**src/rtl/fpu_mul_core.sv**
```systemverilog
// fpu_mul_core: sequential IEEE-754 binary32 multiplier, fixed 27-cycle latency.
// Flush-to-zero on exponent-0 inputs, round toward zero, single quiet NaN.
//   clk     in   rising-edge clock
//   rst     in   synchronous active-high reset
//   start   in   request, sampled only in idle
//   op_a    in   operand A (captured on accepted start)
//   op_b    in   operand B (captured on accepted start)
//   busy    out  operation in flight (unpack, multiply, normalise)
//   done    out  one-cycle pulse, result/flags valid from this cycle
//   result  out  binary32 product, held until overwritten
//   flags   out  {invalid, overflow, underflow, inexact}
module fpu_mul_core (
    input  logic        clk,
    input  logic        rst,
    input  logic        start,
    input  logic [31:0] op_a,
    input  logic [31:0] op_b,
    output logic        busy,
    output logic        done,
    output logic [31:0] result,
    output logic [3:0]  flags
);

    typedef enum logic [2:0] {StIdle, StUnpack, StMul, StNorm, StDone} state_e;

    localparam logic [31:0] QNan = 32'h7FC0_0000;

    state_e             state_q, state_d;
    logic [31:0]        a_q, a_d, b_q, b_d;
    logic               sign_q, sign_d;
    logic signed [9:0]  exp_q, exp_d;
    logic [47:0]        mcand_q, mcand_d;
    logic [23:0]        mplier_q, mplier_d;
    logic [47:0]        prod_q, prod_d;
    logic [4:0]         cnt_q, cnt_d;
    logic               spec_q, spec_d;
    logic [31:0]        spec_res_q, spec_res_d;
    logic [3:0]         spec_flags_q, spec_flags_d;
    logic [31:0]        result_q, result_d;
    logic [3:0]         flags_q, flags_d;
    logic               done_q, done_d;

    // Operand classification on the captured operands.
    logic [7:0]  ea, eb;
    logic [22:0] fa, fb;
    logic        nan_a, nan_b, inf_a, inf_b, zero_a, zero_b;

    assign ea     = a_q[30:23];
    assign eb     = b_q[30:23];
    assign fa     = a_q[22:0];
    assign fb     = b_q[22:0];
    assign nan_a  = (ea == 8'hFF) && (fa != 23'd0);
    assign nan_b  = (eb == 8'hFF) && (fb != 23'd0);
    assign inf_a  = (ea == 8'hFF) && (fa == 23'd0);
    assign inf_b  = (eb == 8'hFF) && (fb == 23'd0);
    assign zero_a = (ea == 8'h00); // denormals flushed
    assign zero_b = (eb == 8'h00);

    // Normalisation of the finished product.
    logic signed [9:0] norm_exp;
    logic [22:0]       norm_frac;
    logic              norm_lost;

    always_comb begin
        norm_exp  = exp_q;
        norm_frac = prod_q[45:23];
        norm_lost = |prod_q[22:0];
        if (prod_q[47]) begin
            norm_exp  = exp_q + 10'sd1;
            norm_frac = prod_q[46:24];
            norm_lost = |prod_q[23:0];
        end
    end

    always_comb begin
        state_d      = state_q;
        a_d          = a_q;
        b_d          = b_q;
        sign_d       = sign_q;
        exp_d        = exp_q;
        mcand_d      = mcand_q;
        mplier_d     = mplier_q;
        prod_d       = prod_q;
        cnt_d        = cnt_q;
        spec_d       = spec_q;
        spec_res_d   = spec_res_q;
        spec_flags_d = spec_flags_q;
        result_d     = result_q;
        flags_d      = flags_q;
        done_d       = (state_q == StDone);

        unique case (state_q)
            StIdle: begin
                if (start) begin
                    a_d     = op_a;
                    b_d     = op_b;
                    state_d = StUnpack;
                end
            end
            StUnpack: begin
                sign_d   = a_q[31] ^ b_q[31];
                exp_d    = signed'({2'b00, ea}) + signed'({2'b00, eb}) - 10'sd127;
                mcand_d  = {24'd0, 1'b1, fa};
                mplier_d = {1'b1, fb};
                prod_d   = 48'd0;
                cnt_d    = 5'd0;
                spec_d   = 1'b1;
                if (nan_a || nan_b) begin
                    spec_res_d   = QNan;
                    spec_flags_d = 4'b1000;
                end else if ((inf_a && zero_b) || (zero_a && inf_b)) begin
                    spec_res_d   = QNan;
                    spec_flags_d = 4'b1000;
                end else if (inf_a || inf_b) begin
                    spec_res_d   = {a_q[31] ^ b_q[31], 8'hFF, 23'd0};
                    spec_flags_d = 4'b0000;
                end else if (zero_a || zero_b) begin
                    spec_res_d   = {a_q[31] ^ b_q[31], 31'd0};
                    spec_flags_d = 4'b0000;
                end else begin
                    spec_d       = 1'b0;
                    spec_res_d   = 32'd0;
                    spec_flags_d = 4'b0000;
                end
                state_d = StMul;
            end
            StMul: begin
                // One multiplier bit per cycle, LSB first.
                if (mplier_q[0]) begin
                    prod_d = prod_q + mcand_q;
                end
                mcand_d  = mcand_q << 1;
                mplier_d = mplier_q >> 1;
                cnt_d    = cnt_q + 5'd1;
                if (cnt_q == 5'd23) begin
                    state_d = StNorm;
                end
            end
            StNorm: begin
                if (spec_q) begin
                    result_d = spec_res_q;
                    flags_d  = spec_flags_q;
                end else if (norm_exp >= 10'sd255) begin
                    result_d = {sign_q, 8'hFF, 23'd0};
                    flags_d  = 4'b0101;
                end else if (norm_exp <= 10'sd0) begin
                    result_d = {sign_q, 31'd0};
                    flags_d  = {3'b001, |prod_q};
                end else begin
                    result_d = {sign_q, norm_exp[7:0], norm_frac};
                    flags_d  = {3'b000, norm_lost};
                end
                state_d = StDone;
            end
            StDone: begin
                state_d = StIdle;
            end
            default: begin
                state_d = StIdle;
            end
        endcase
    end

    always_ff @(posedge clk) begin
        if (rst) begin
            state_q      <= StIdle;
            a_q          <= 32'd0;
            b_q          <= 32'd0;
            sign_q       <= 1'b0;
            exp_q        <= 10'sd0;
            mcand_q      <= 48'd0;
            mplier_q     <= 24'd0;
            prod_q       <= 48'd0;
            cnt_q        <= 5'd0;
            spec_q       <= 1'b0;
            spec_res_q   <= 32'd0;
            spec_flags_q <= 4'd0;
            result_q     <= 32'd0;
            flags_q      <= 4'd0;
            done_q       <= 1'b0;
        end else begin
            state_q      <= state_d;
            a_q          <= a_d;
            b_q          <= b_d;
            sign_q       <= sign_d;
            exp_q        <= exp_d;
            mcand_q      <= mcand_d;
            mplier_q     <= mplier_d;
            prod_q       <= prod_d;
            cnt_q        <= cnt_d;
            spec_q       <= spec_d;
            spec_res_q   <= spec_res_d;
            spec_flags_q <= spec_flags_d;
            result_q     <= result_d;
            flags_q      <= flags_d;
            done_q       <= done_d;
        end
    end

    // done is registered off the DONE state, so it lands in the idle cycle after it.
    assign busy   = (state_q == StUnpack) || (state_q == StMul) || (state_q == StNorm);
    assign done   = done_q;
    assign result = result_q;
    assign flags  = flags_q;

endmodule

```
**config.mk**
```make
export PLATFORM = asap7
export DESIGN_NAME = fpu_mul_core
export DESIGN_NICKNAME = d
export VERILOG_FILES = /design/src/rtl/fpu_mul_core.sv
export SDC_FILE = /design/constraint.sdc
export NUM_CORES = 1
export LEC_CHECK = 0
export ABC_AREA = 1
export BUFFER_PORTS_ARGS = -buffer_cell BUFx2_ASAP7_75t_R
export CORE_ASPECT_RATIO = 0.5
export CORE_MARGIN = 1
export CORE_UTILIZATION = 55
export CORNER = BC
export CTS_BUF_LIST = BUFx16f_ASAP7_75t_R
export DETAILED_ROUTE_END_ITERATION = 10
export PLACE_DENSITY = 0.75
export SETUP_SLACK_MARGIN = 30.0
export SLEW_MARGIN = 20
export SYNTH_ARGS = -nofsm -noshare
export SYNTH_HDL_FRONTEND = slang
export SYNTH_SLANG_ARGS = --single-unit
```
**constraint.sdc**
```tcl
# times in ps, capacitances in fF
create_clock -name clk -period 346 [get_ports clk]
set_input_delay 34.6 -clock clk [delete_from_list [all_inputs] [get_ports clk]]
set_output_delay 34.6 -clock clk [all_outputs]
set_load 0.5 [all_outputs]
```
==> metrics.md, run 1 <==
| Metric | Value |
|---|---|
| Net count reported at finish | `2282` |
| Pre-antenna DRT Iters | `4` |
| Pin count of the biggest net entering global routing | `between 90 and 100` |
| Top fanout value on the critical path | `35` |
| Leak Pwr | `169 nW` |
| Overall overflow remaining after global route | `0` |
| Die width | `31.9 µm` |
| Post-CTS Repair Setup Buffers | `0` |
| Die area | `roughly 540 µm²` |
| Post-route core utilization | `0.591` |
| Final clock skew | `about 7.3 ps` |
| Delay of the slowest cell on the worst path | `47 ps` |
| Flip-flop and latch count after synthesis | `244` |
| TritonCTS clock tree | `built` |
| Buffers on Ports | `104` |
| Final Critical Period | `between 300 and 400 ps` |
| Placeable core region | `~440 µm²` |
| Number of distinct library cells after synthesis | `36` |
| Count of antenna-violating nets left after detailed routing | `0` |
| Critical path startpoint category | `flop` |
| Fill cell instance count of the final layout | `2419` |
| Area Growth Syn to Fin | `6.38%` |
| Initial Utilization | `0.555` |
| Clock tree sinks | `244` |
| Syn_area_per_cell | `~0.12 µm²` |
| Flip-flop cell with the highest count after synthesis | `DFFHQNx1_ASAP7_75t_R` |
| Critical Path Most Common Cell | `BUFx3_ASAP7_75t_R` |
| Number of buffers added by the clock tree synthesis step | `13` |
| Seq/Total Area, Yosys | `0.289` |
| Wire length per cell after detailed routing | `2.13 µm` |
| Number of top-level pins | `between 100 and 150` |
| Routed wire length | `5.00 mm` |
| Kind of cell adding the most delay to the critical path | `buffers and inverters` |
| Number of pins exceeding their max-slew limit in the final report | `0` |
| Worst-skew pair later-pin latency | `58 ps` |
| Wire length of the first global-routing pass | `7.98 mm` |
| Max-Slew Margin vs Limit | `0.350` |
| Global Route Usage Sum | `0.111` |
| Yosys warning total | `1` |
| Cell Chain, Critical Path | `INVx1, BUFx3, AND3x1, BUFx3, NOR2x1, BUFx3, AND2x2, OA21x2` |
| Violation count after the first detailed-routing iteration | `269` |
| Data arrival time at the worst-slack endpoint | `363 ps` |
| Setup TNS after final layout | `0 ps` |
| Final setup violation count | `0` |
| Via count of the first global-routing pass | `16000` |
| Peak Freq | `3.21 GHz` |
| Number of antenna repair diodes | `0` |
| Cell type of the slowest stage on the worst timing path | `DFFHQNx1_ASAP7_75t_R` |
| Part of the cycle the worst path needs | `0.900` |
| Die extent in y | `roughly 17 µm` |
| Hold violation total from the final report | `0` |
| Clock Tree Root | `BUFx16f_ASAP7_75t_R` |
| Post-Syn Nets | `2190` |
| Worst reg-to-reg setup slack | `roughly 35 ps` |
| Worst setup EP type | `flop` |
| Overall via count from detail_route | `17500` |
| Worst setup path category | `reg -> reg` |
| Vias per inst | `7.46` |
| Estimated wirelength of the detail-placed design | `3.79 mm` |
| Post-route cell area | `262 µm²` |
| Required time reported for the critical path endpoint | `398 ps` |
| Cell Pwr Density | `10800 nW/µm²` |
| Maximum level of the CTS H-tree | `1` |
| Fraction of final layout cells sized beyond drive strength 1 | `0.278` |
| Outcome | `complete, no violations` |
| Overall power of the completed layout | `2.83 mW` |
| Unrepaired setup endpoints after global routing | `no` |
| Max-cap violation count | `0` |
| Cell area after technology mapping | `246 µm²` |
| Worst slew pin tran | `208 ps` |
| Remaining routing DRC violations | `0` |
| Share of synthesized registers carrying an async set or reset | `0` |
| VDD IR max | `~4800 µV` |
| Site Rows | `55` |
| CP Buf/Inv Count | `4` |
| Number of standard cells after synthesis | `between 2000 and 2500` |
| CTS Buffer Depth | `3` |
| Clock transition at the register clock pins on the worst setup and hold paths after CTS | `25 ps` |
| Cell area reported after detailed placement | `between 200 and 300 µm²` |
| Final RePlAce weighted congestion | `0.602` |
| Min-Delay Path Class | `in -> reg` |
routing by layer:
| metal | global-route usage | vias to the layer above | wire length [µm] |
|---|---|---|---|
| M1 | - | 7059 | - |
| M2 | 0.283 | 9554 | 2150 |
| M3 | 0.224 | 828 | 2370 |
| M4 | 0.0185 | 99 | 386 |
| M5 | 0.0128 | 2 | 88 |
| M6 | 0 | 0 | 0 |
| M7 | 0 | - | 0 |
cells by family after synthesis:
| logic type | share of synthesized area |
|---|---|
| compound gates | 0.278 |
| xor+xnor | 0.0606 |
| fa+ha+maj | 0.0103 |
| buf+inv | 0.0880 |
| flops | 0.289 |
| simple gates | 0.275 |
where the power goes:
part / internal, mW / switching [mW] / total (mW)
combinational: 0.308 / 0.427 / 0.735
clock: 0.406 / 0.394 / 0.801
sequential: 1.19 / 0.105 / 1.29
worst paths after layout:
path,startpoint,endpoint,depth (start not counted)
hold / removal,op_a[22],a_q[22],3
setup / recovery,state_q[1],prod_q[18],8
setup reg to reg,state_q[1],prod_q[18],8
hold reg to reg,exp_q[2],exp_q[2],1
cell usage in the layout (no fill, tap or decap), types with 2 or more instances in the layout:
| cell type | Yosys | final |
|---|---|---|
| AOI21x1_ASAP7_75t_R | 185 | 185 |
| NOR3x1_ASAP7_75t_R | 17 | 17 |
| AND5x1_ASAP7_75t_R | 3 | 3 |
| OR4x1_ASAP7_75t_R | 2 | 2 |
| NAND2x1_ASAP7_75t_R | 290 | 288 |
| OAI21x1_ASAP7_75t_R | 104 | 104 |
| OAI22x1_ASAP7_75t_R | 28 | 28 |
| AND2x2_ASAP7_75t_R | 126 | 126 |
| BUFx3_ASAP7_75t_R | 0 | 16 |
| FAx1_ASAP7_75t_R | 6 | 6 |
| AND4x1_ASAP7_75t_R | 27 | 27 |
| INVx3_ASAP7_75t_R | 1 | 2 |
| BUFx2_ASAP7_75t_R | 109 | 168 |
| XNOR2x2_ASAP7_75t_R | 38 | 38 |
| AO21x1_ASAP7_75t_R | 79 | 79 |
| BUFx16f_ASAP7_75t_R | 0 | 15 |
| DFFHQNx1_ASAP7_75t_R | 244 | 244 |
| OA21x2_ASAP7_75t_R | 89 | 89 |
| NOR2x2_ASAP7_75t_R | 4 | 5 |
| INVx2_ASAP7_75t_R | 1 | 4 |
| AO32x1_ASAP7_75t_R | 47 | 47 |
| NAND3x1_ASAP7_75t_R | 9 | 9 |
| AOI22x1_ASAP7_75t_R | 2 | 2 |
| NOR2x1_ASAP7_75t_R | 225 | 225 |
| AND3x1_ASAP7_75t_R | 28 | 28 |
| XOR2x2_ASAP7_75t_R | 55 | 55 |
| OA22x2_ASAP7_75t_R | 3 | 3 |
| BUFx6f_ASAP7_75t_R | 2 | 5 |
| MAJx2_ASAP7_75t_R | 10 | 10 |
| INVx1_ASAP7_75t_R | 299 | 299 |
| OR3x1_ASAP7_75t_R | 4 | 4 |
| OA211x2_ASAP7_75t_R | 69 | 69 |
| NAND2x2_ASAP7_75t_R | 1 | 3 |
| OR2x2_ASAP7_75t_R | 5 | 5 |
cells in the mapped netlist, drive strengths merged (17+ instances only):
| cell type | instances | area [µm²] |
|---|---|---|
| AO21 | 79 | 6.91 |
| AOI21 | 185 | 21.6 |
| INV | 301 | 13.2 |
| NOR2 | 229 | 20.3 |
| OAI22 | 28 | 4.08 |
| XNOR2 | 38 | 6.09 |
| OAI21 | 104 | 12.1 |
| AND4 | 27 | 2.76 |
| OA21 | 89 | 9.08 |
| BUF | 113 | 8.47 |
| NOR3 | 17 | 2.73 |
| XOR2 | 55 | 8.82 |
| AO32 | 47 | 5.48 |
| OA211 | 69 | 8.05 |
| AND2 | 126 | 11.0 |
| DFFHQN | 244 | 71.2 |
| AND3 | 28 | 2.45 |
| NAND2 | 291 | 25.5 |
what timing repair did:
item                                    in CTS  in global routing
resized for setup                            0                  1
hold endpoints to repair                    64                  0
hold buffers                                64                  0
endpoints found under the setup margin       0                 15
layout make-up:
type,count,area (µm²),area share
repair buffers,189,14.4,0.0549
clock buffers,15,4.81,0.0184
well taps,138,4.02,0.0154
flip-flops and latches,244,71.2,0.272
clock inverters,6,0.685,0.00262
multi-input cells,1460,154,0.587
inverters,301,13.2,0.0505
registers in the layout, summed over array words and instances, names as in the netlist:
register / count
b_q: 32
sign_q: 1
a_q: 32
cnt_q: 5
mcand_q: 48
done: 1
flags: 4
mplier_q: 24
result: 32
exp_q: 10
prod_q: 48
spec_q: 1
spec_res_q: 3
state_q: 3
through the flow:
| step | worst slack (ps) | hold slack [ps] | instances |
|---|---|---|---|
| 2_1_floorplan | 62.0 | 42.6 | 2117 |
| 3_3_place_gp | 41.9 | 43.6 | 2267 |
| 3_5_place_dp | 36.3 | 44.6 | 2267 |
| 4_1_cts | 39.2 | 3.62 | 2352 |
| 5_1_grt | 37.6 | 5.07 | 2353 |
| 6_report | 34.7 | 4.87 | 2353 |
worst min-delay path: cells and delay by family:
kind,cells,cell delay [ps]
compound gates,1,21
buf+inv,2,22
Power figures use the tool's default switching activity.
==> run 2, diff against run 1 <==
- ABC_AREA: 1 -> unset
==> run 2 against run 1 <==
Net effect: synthesized cell count fell by 13%; critical path depth unchanged; clock skew shrank 0.076 ps; clock-buffer cell count is 1 lower; setup slack better by 3.4 ps; sequential share of layout area grew 1.9 points; die area is 4.9% lower; combinational power decreased by 37%; maximum frequency is 1.1% higher; cell area fell by 6.4%; cell count decreased by 14%; total power down 13%.
==> metrics.md, run 2 <==
| Metric | Value |
|---|---|
| Outcome | `complete, no violations` |
| Highest-count cells in the layout ignoring fill and taps | `DFFHQNx1_ASAP7_75t_R, INVx1_ASAP7_75t_R, BUFx2_ASAP7_75t_R` |
| Clock tree sinks | `around 240` |
| Kind of cell adding the most delay to the critical path | `simple AND/OR/NAND/NOR gates` |
| Launching point of the worst reg2reg path | `exp_q[1]` |
| Cell Pwr Density | `10100 nW/µm²` |
| Worst hold stages | `3` |
| Switching Share | `0.284` |
| Worst hold margin | `5.00 ps` |
| Pin count of the biggest net entering global routing | `91` |
| Number of antenna repair diodes | `0` |
| Basic-gate share of the synthesized area counting and, or, nand and nor cells | `0.230` |
| Peak Freq | `3.25 GHz` |
| Internal power summed over all cells | `between 1.5 and 2 mW` |
| Combinational family with the most area after synthesis | `compound AO/OA/AOI/OAI gates` |
| Syn_area_per_cell | `0.127 µm²` |
| Unrepaired setup endpoints after global routing | `no` |
| Required time reported for the critical path endpoint | `slightly below 400 ps` |
| Routed wire length | `about 5 mm` |
| Cell with the most instances after synthesis | `DFFHQNx1_ASAP7_75t_R` |
| Number of buffers added by the clock tree synthesis step | `13` |
| Cell area reported after detailed placement | `235 µm²` |
| CP Buf/Inv Count | `0` |
| Final clock skew | `7.26 ps` |
| Critical path startpoint category | `flop` |
| Worst Setup Slack, final | `38.1 ps` |
| CTS Buffer Depth | `3` |
| VDD IR max | `4720 µV` |
| Max-cap violation count | `0` |
| Wire length of the first global-routing pass | `roughly 7.6 mm` |
| Vias per inst | `8.34` |
| M3 wire length | `between 2 and 2.5 mm` |
| Clock transition at the register clock pins on the worst setup and hold paths after CTS | `about 22 ps` |
| Worst setup timing slack at the placement stage | `34.9 ps` |
| Worst slew pin tran | `169 ps` |
| Min-Delay Path Class | `in -> reg` |
| Top fanout value on the critical path | `23` |
| Cell area after technology mapping | `233 µm²` |
| Die area | `between 500 and 600 µm²` |
| Combinational share of power | `0.186` |
| Share of synthesized registers carrying an async set or reset | `0` |
| NetSw | `approximately 0.7 mW` |
| Number of standard cells after synthesis | `1834` |
| Remaining routing DRC violations | `0` |
| Global Route Usage Sum | `0.110` |
| Share of synthesized cell area in full adder, half adder and majority cells | `0.0312` |
| Capture point of the worst reg-to-reg path | `result[17]` |
| Number of top-level pins | `between 100 and 150` |
| Count of antenna-violating nets left after detailed routing | `0` |
| Final Critical Period | `around 300 ps` |
| Delay of the slowest cell on the worst path | `52 ps` |
| Depth of the worst register-to-register path | `8` |
| Hold violation total from the final report | `0` |
| Wire length per cell after detailed routing | `between 2 and 2.5 µm` |
| Amount of wire on M4 after detailed routing | `472 µm` |
| Cell type of the slowest stage on the worst timing path | `DFFHQNx1_ASAP7_75t_R` |
| Flip-flop cell with the highest count after synthesis | `DFFHQNx1_ASAP7_75t_R` |
| TritonCTS clock tree | `built` |
| Setup TNS after final layout | `0 ps` |
| Leading post-synthesis cells by cell area | `DFFHQNx1_ASAP7_75t_R, NAND2x1_ASAP7_75t_R, AND2x2_ASAP7_75t_R` |
| Overall power of the completed layout | `2.47 mW` |
| Final RePlAce weighted congestion | `0.586` |
| Leading cell type in the layout, fill and taps excluded | `DFFHQNx1_ASAP7_75t_R` |
| Placeable core region | `416 µm²` |
| Post-synth top area cell | `DFFHQNx1_ASAP7_75t_R` |
| Post-synthesis xor/xnor area fraction | `0.0663` |
| Worst setup EP type | `flop` |
| Violation count after the first detailed-routing iteration | `681` |
| Net count reported at finish | `1961` |
| Worst reg-to-reg setup slack | `38 ps` |
| Cell Chain, Critical Path | `OR5x2, OR4x2, OAI21x1, AO21x2, NAND2x2, OR3x4, OAI22x1, AND2x2` |
| Site Rows | `53` |
| Synth top area share | `0.305` |
| Overall overflow remaining after global route | `0` |
| Number of pins exceeding their max-slew limit in the final report | `0` |
| Max-Slew Margin vs Limit | `0.471` |
| Post-Syn Nets | `approximately 1900` |
| Estimated wirelength of the detail-placed design | `between 3 and 4 mm` |
| M2 routed wirelength after detailed routing | `2.06 mm` |
| Number of distinct library cells after synthesis | `48` |
| Overall via count from detail_route | `16900` |
| Fill cell instance count of the final layout | `2115` |
| Reg power frac | `0.498` |
| Share of the synthesized area in compound gates (AO/OA/AOI/OAI) | `0.281` |
| Flip-flop and latch count after synthesis | `244` |
| Die width | `roughly 31 µm` |
| Buffers on Ports | `104` |
| Post-route cell area | `245 µm²` |
| Top post-synthesis cells by count | `DFFHQNx1_ASAP7_75t_R, INVx1_ASAP7_75t_R, BUFx2_ASAP7_75t_R, NAND2x1_ASAP7_75t_R, AND2x2_ASAP7_75t_R` |
| Worst setup path category | `reg -> reg` |
| Leak Pwr | `162 nW` |
| Via count of the first global-routing pass | `14600` |
| Maximum level of the CTS H-tree | `1` |
| Die extent in y | `16.6 µm` |
| Multi-input logic area | `around 140 µm²` |
| Clock Tree Root | `BUFx16f_ASAP7_75t_R` |
| Area Growth Syn to Fin | `5.22%` |
| Yosys warning total | `1` |
| Pre-antenna DRT Iters | `4` |
| Part of the cycle the worst path needs | `0.890` |
| Fraction of final layout cells sized beyond drive strength 1 | `0.389` |
| Seq/Total Area, Yosys | `0.305` |
| Initial Utilization | `0.560` |
| Hold path start | `op_b[0]` |
| Leading registers by flop count | `mcand_q (48), prod_q (48)` |
| Final setup violation count | `0` |
| Sink of the worst hold path | `b_q[0]` |
| Post-CTS Repair Setup Buffers | `0` |
| Worst-skew pair later-pin latency | `59 ps` |
| Data arrival time at the worst-slack endpoint | `roughly 360 ps` |
| Sequential standard cell area | `71.2 µm²` |
| Clock Power Share | `0.315` |
==> run 2: final cells by class <==
type,instances,share of cell area
clock buffers,14,0.0183
clock inverters,8,0.00256
inverters,167,0.0299
multi-input cells,1257,0.579
flip-flops and latches,244,0.290
well taps,133,0.0158
repair buffers,205,0.0644
==> run 2: power groups by stage <==
stage / combinational [mW] / clock [mW] / sequential (mW)
2_1_floorplan: 0.416 / 0 / 1.24
3_3_place_gp: 0.438 / 0 / 1.27
3_5_place_dp: 0.440 / 0 / 1.27
4_1_cts: 0.457 / 0.784 / 1.23
5_1_grt: 0.480 / 0.811 / 1.24
6_report: 0.461 / 0.780 / 1.23
==> run 2: worst max-delay path by stage <==
stage | cells past startpoint | endpoint | start | slack [ps]
after global placement | 8 | result[14] | exp_q[1] | 39
after floorplan | 11 | prod_q[42] | mcand_q[0] | 56
after CTS | 8 | result[8] | exp_q[0] | 36
after detailed placement | 8 | result[17] | exp_q[1] | 35
final | 8 | result[17] | exp_q[1] | 38
after global routing | 8 | result[18] | exp_q[0] | 32
==> run 2: metrics by stage <==
| stage | std cells | utilization |
|---|---|---|
| 6_report | 2028 | 0.590 |
| 5_1_grt | 2028 | 0.590 |
| 4_1_cts | 2028 | 0.590 |
| 3_5_place_dp | 1942 | 0.566 |
| 3_3_place_gp | 1942 | 0.566 |
| 2_1_floorplan | 1834 | - |
==> run 2: kinds of logic (layout without fill, tap and decap cells) <==
kind of cell    after synthesis  after routing
simple gates                582            582
compound gates              527            527
buf+inv                     333            394
flops                       244            244
xor+xnor                     96             96
fa+ha+maj                    52             52
==> run 2: per-layer routing <==
layer | vias up | GRT usage | part of all wire
M1 | 6541 | - | -
M2 | 9292 | 0.295 | 0.42
M3 | 979 | 0.207 | 0.46
M4 | 106 | 0.0197 | 0.097
M5 | 0 | 0.0143 | 0.020
M6 | 0 | 0 | 0
M7 | - | 0 | 0
==> run 2: repair_timing <==
item                                   in CTS  in global routing
hold buffers                               64                  0
resized for setup                           0                  2
endpoints found under the hold margin      64                  0
setup endpoints to repair                   0                 23
==> run 2: worst register-to-register path, stage by stage (launching register included) <==
cell and delay (ps):
DFFHQNx1_ASAP7_75t_R 52, OR5x2_ASAP7_75t_R 50, OR4x2_ASAP7_75t_R 40, OAI21x1_ASAP7_75t_R 15, AO21x2_ASAP7_75t_R 23, NAND2x2_ASAP7_75t_R 15
OR3x4_ASAP7_75t_R 52, OAI22x1_ASAP7_75t_R 35, AND2x2_ASAP7_75t_R 18
==> run 3, diff against run 2 <==
- CORE_UTILIZATION: 55 -> 30
- PLACE_DENSITY: 0.75 -> 0.49
- clock period: 346 -> 260 ps (I/O delays scaled with it)
==> run 3 against run 2 <==
Net effect: the flow now finishes with violations (negative setup slack); critical path depth rose by 3; sequential power is 31% higher; clock skew decreased by 1.2 ps; wire length is 26% higher; combinational power is 71% higher; die area rose by 75%; critical path type unchanged; highest routed layer unchanged.
==> metrics.md, run 3 (same netlist as run 2, synthesis figures left out) <==
| Metric | Value |
|---|---|
| Required time reported for the critical path endpoint | `302 ps` |
| Final Critical Period | `286 ps` |
| Critical path startpoint category | `flop` |
| Delay of the slowest cell on the worst path | `~44 ps` |
| Pin count of the biggest net entering global routing | `52` |
| Amount of wire on M4 after detailed routing | `approximately 340 µm` |
| Net count reported at finish | `2261` |
| Overall overflow remaining after global route | `0` |
| Outcome | `complete, but fails checks` |
| Min-Delay Path Class | `in -> reg` |
| Final setup violation count | `33` |
| Violation count after the first detailed-routing iteration | `approximately 370` |
| Fill cell instance count of the final layout | `3628` |
| Number of buffers added by the clock tree synthesis step | `15` |
| Placeable core region | `765 µm²` |
| Die area | `899 µm²` |
| Part of the cycle the worst path needs | `1.10` |
| Count of antenna-violating nets left after detailed routing | `0` |
| Worst hold stages | `4` |
| VDD IR max | `5060 µV` |
| Highest-count cells in the layout ignoring fill and taps | `BUFx2_ASAP7_75t_R, DFFHQNx1_ASAP7_75t_R, BUFx3_ASAP7_75t_R` |
| Max-cap violation count | `0` |
| Leading registers by flop count | `mcand_q (48), prod_q (48)` |
| Overall via count from detail_route | `~18000` |
| Number of top-level pins | `about 110` |
| Estimated wirelength of the detail-placed design | `4.45 mm` |
| Area Growth Syn to Fin | `18.5%` |
| CTS Buffer Depth | `3` |
| Number of pins exceeding their max-slew limit in the final report | `0` |
| Depth of the worst register-to-register path | `11` |
| Final RePlAce weighted congestion | `0.574` |
| Launching point of the worst reg2reg path | `mcand_q[0]` |
| Max-Slew Margin vs Limit | `0.546` |
| Global Route Usage Sum | `0.0794` |
| Vias per inst | `7.72` |
| Hold path start | `op_b[14]` |
| Fraction of final layout cells sized beyond drive strength 1 | `0.486` |
| Top fanout value on the critical path | `5` |
| Wire length of the first global-routing pass | `9.19 mm` |
| Leak Pwr | `201 nW` |
| Die extent in y | `21.7 µm` |
| Wire length per cell after detailed routing | `2.57 µm` |
| Overall power of the completed layout | `3.60 mW` |
| Cell area reported after detailed placement | `255 µm²` |
| Via count of the first global-routing pass | `16400` |
| Worst setup path category | `reg -> reg` |
| Pre-antenna DRT Iters | `5` |
| Worst-skew pair later-pin latency | `58 ps` |
| Cell type of the slowest stage on the worst timing path | `DFFHQNx2_ASAP7_75t_R` |
| Clock tree sinks | `244` |
| Post-route cell area | `around 280 µm²` |
| Capture point of the worst reg-to-reg path | `prod_q[44]` |
| Worst slew pin tran | `between 100 and 150 ps` |
| Peak Freq | `~3.5 GHz` |
| Buffers on Ports | `between 100 and 150` |
| M3 wire length | `2.79 mm` |
| Number of antenna repair diodes | `0` |
| Sink of the worst hold path | `b_q[14]` |
| Unrepaired setup endpoints after global routing | `yes` |
| Data arrival time at the worst-slack endpoint | `329 ps` |
| Die width | `41.4 µm` |
| Worst reg-to-reg setup slack | `-26 ps` |
| Final clock skew | `6.09 ps` |
| Site Rows | `72` |
| M2 routed wirelength after detailed routing | `2.88 mm` |
| Clock transition at the register clock pins on the worst setup and hold paths after CTS | `16 ps` |
| Initial Utilization | `0.304` |
| Hold violation total from the final report | `0` |
| Routed wire length | `6.12 mm` |
| Worst setup EP type | `flop` |
| Failing checks | `negative setup slack` |
| Clock Tree Root | `BUFx16f_ASAP7_75t_R` |
| Worst Setup Slack, final | `-26.3 ps` |
| Remaining routing DRC violations | `0` |
| Cell Chain, Critical Path | `NOR2x1, FAx1, MAJx2, OA211x2, NOR2x1, AOI221x1, OA21x2, OA21x2, OA31x2, XNOR2x2, OAI22x1` |
| Leading cell type in the layout, fill and taps excluded | `BUFx2_ASAP7_75t_R` |
| TritonCTS clock tree | `built` |
| Maximum level of the CTS H-tree | `1` |
| Cell Pwr Density | `roughly 13000 nW/µm²` |
run 3: cell count changes in the layout (fill, tap and decap cells not counted), moves of 7 or more:
cell,before,now
BUFx6f_ASAP7_75t_R,5,39
BUFx2_ASAP7_75t_R,168,233
NOR2x2_ASAP7_75t_R,0,7
DFFHQNx1_ASAP7_75t_R,243,231
DFFHQNx2_ASAP7_75t_R,1,13
BUFx3_ASAP7_75t_R,32,230
run 3: how the worst max path moves through the flow:
stage | start | endpoint | slack [ps] | cells after the start
after floorplan | mcand_q[0] | prod_q[42] | -26 | 11
after global placement | prod_q[1] | prod_q[42] | -30 | 11
after detailed placement | prod_q[1] | prod_q[42] | -30 | 11
after CTS | mcand_q[0] | prod_q[44] | -22 | 11
after global routing | mcand_q[0] | prod_q[44] | -35 | 11
final | mcand_q[0] | prod_q[44] | -26 | 11
run 3: cell type report:
class                           count  area, µm²  area share
Multi-Input combinational cell   1258        143       0.517
Sequential cell                   244       71.3       0.258
Timing Repair Buffer              502       42.8       0.155
Inverter                          167       7.36      0.0267
Clock buffer                       17       5.45      0.0197
Tap cell                          181       5.28      0.0191
Clock inverter                      9       1.24     0.00449
run 3: per-stage QoR:
| step | std cells | hold WS, ps | utilization | setup WS, ps | TNS (ps) |
|---|---|---|---|---|---|
| after floorplan | 1834 | 37.1 | - | -26.0 | -584 |
| after global placement | 2187 | 41.4 | 0.334 | -30.2 | -406 |
| after detailed placement | 2187 | 41.8 | 0.334 | -30.4 | -422 |
| after CTS | 2362 | 3.18 | 0.359 | -22.4 | -311 |
| after global routing | 2378 | 5.29 | 0.361 | -35.1 | -676 |
| final | 2378 | 9.08 | 0.361 | -26.3 | -402 |
run 3: where the power goes:
group	internal [mW]	total [mW]	switching, mW	leakage [nW]
combinational	0.416	0.789	0.373	155
clock	0.620	1.20	0.583	6.16
sequential	1.53	1.61	0.0764	40.4
run 3: critical path, delay by kind of cell, from the launching register on:
kind / cells / cell delay [ps]
adder cells (fa/ha/maj): 2 / 46
flip-flops: 1 / 44
XOR/XNOR: 1 / 25
AND/OR/NAND/NOR: 2 / 25
AO/OA/AOI/OAI: 6 / 127
run 3: routing by layer:
layer,vias up,share of wire,GRT usage
M1,7143,-,-
M2,10400,0.47,0.211
M3,733,0.46,0.152
M4,114,0.056,0.0122
M5,0,0.017,0.0101
M6,0,0,0
M7,-,0,0
run 3: repair_timing:
action | CTS | global route
hold buffers | 129 | 0
endpoints found under the setup margin | 78 | 82
gates resized for setup | 28 | 9
setup buffers | 19 | 15
gates cloned | 1 | 1
hold endpoints to repair | 65 | 0
pin swaps | 60 | 32
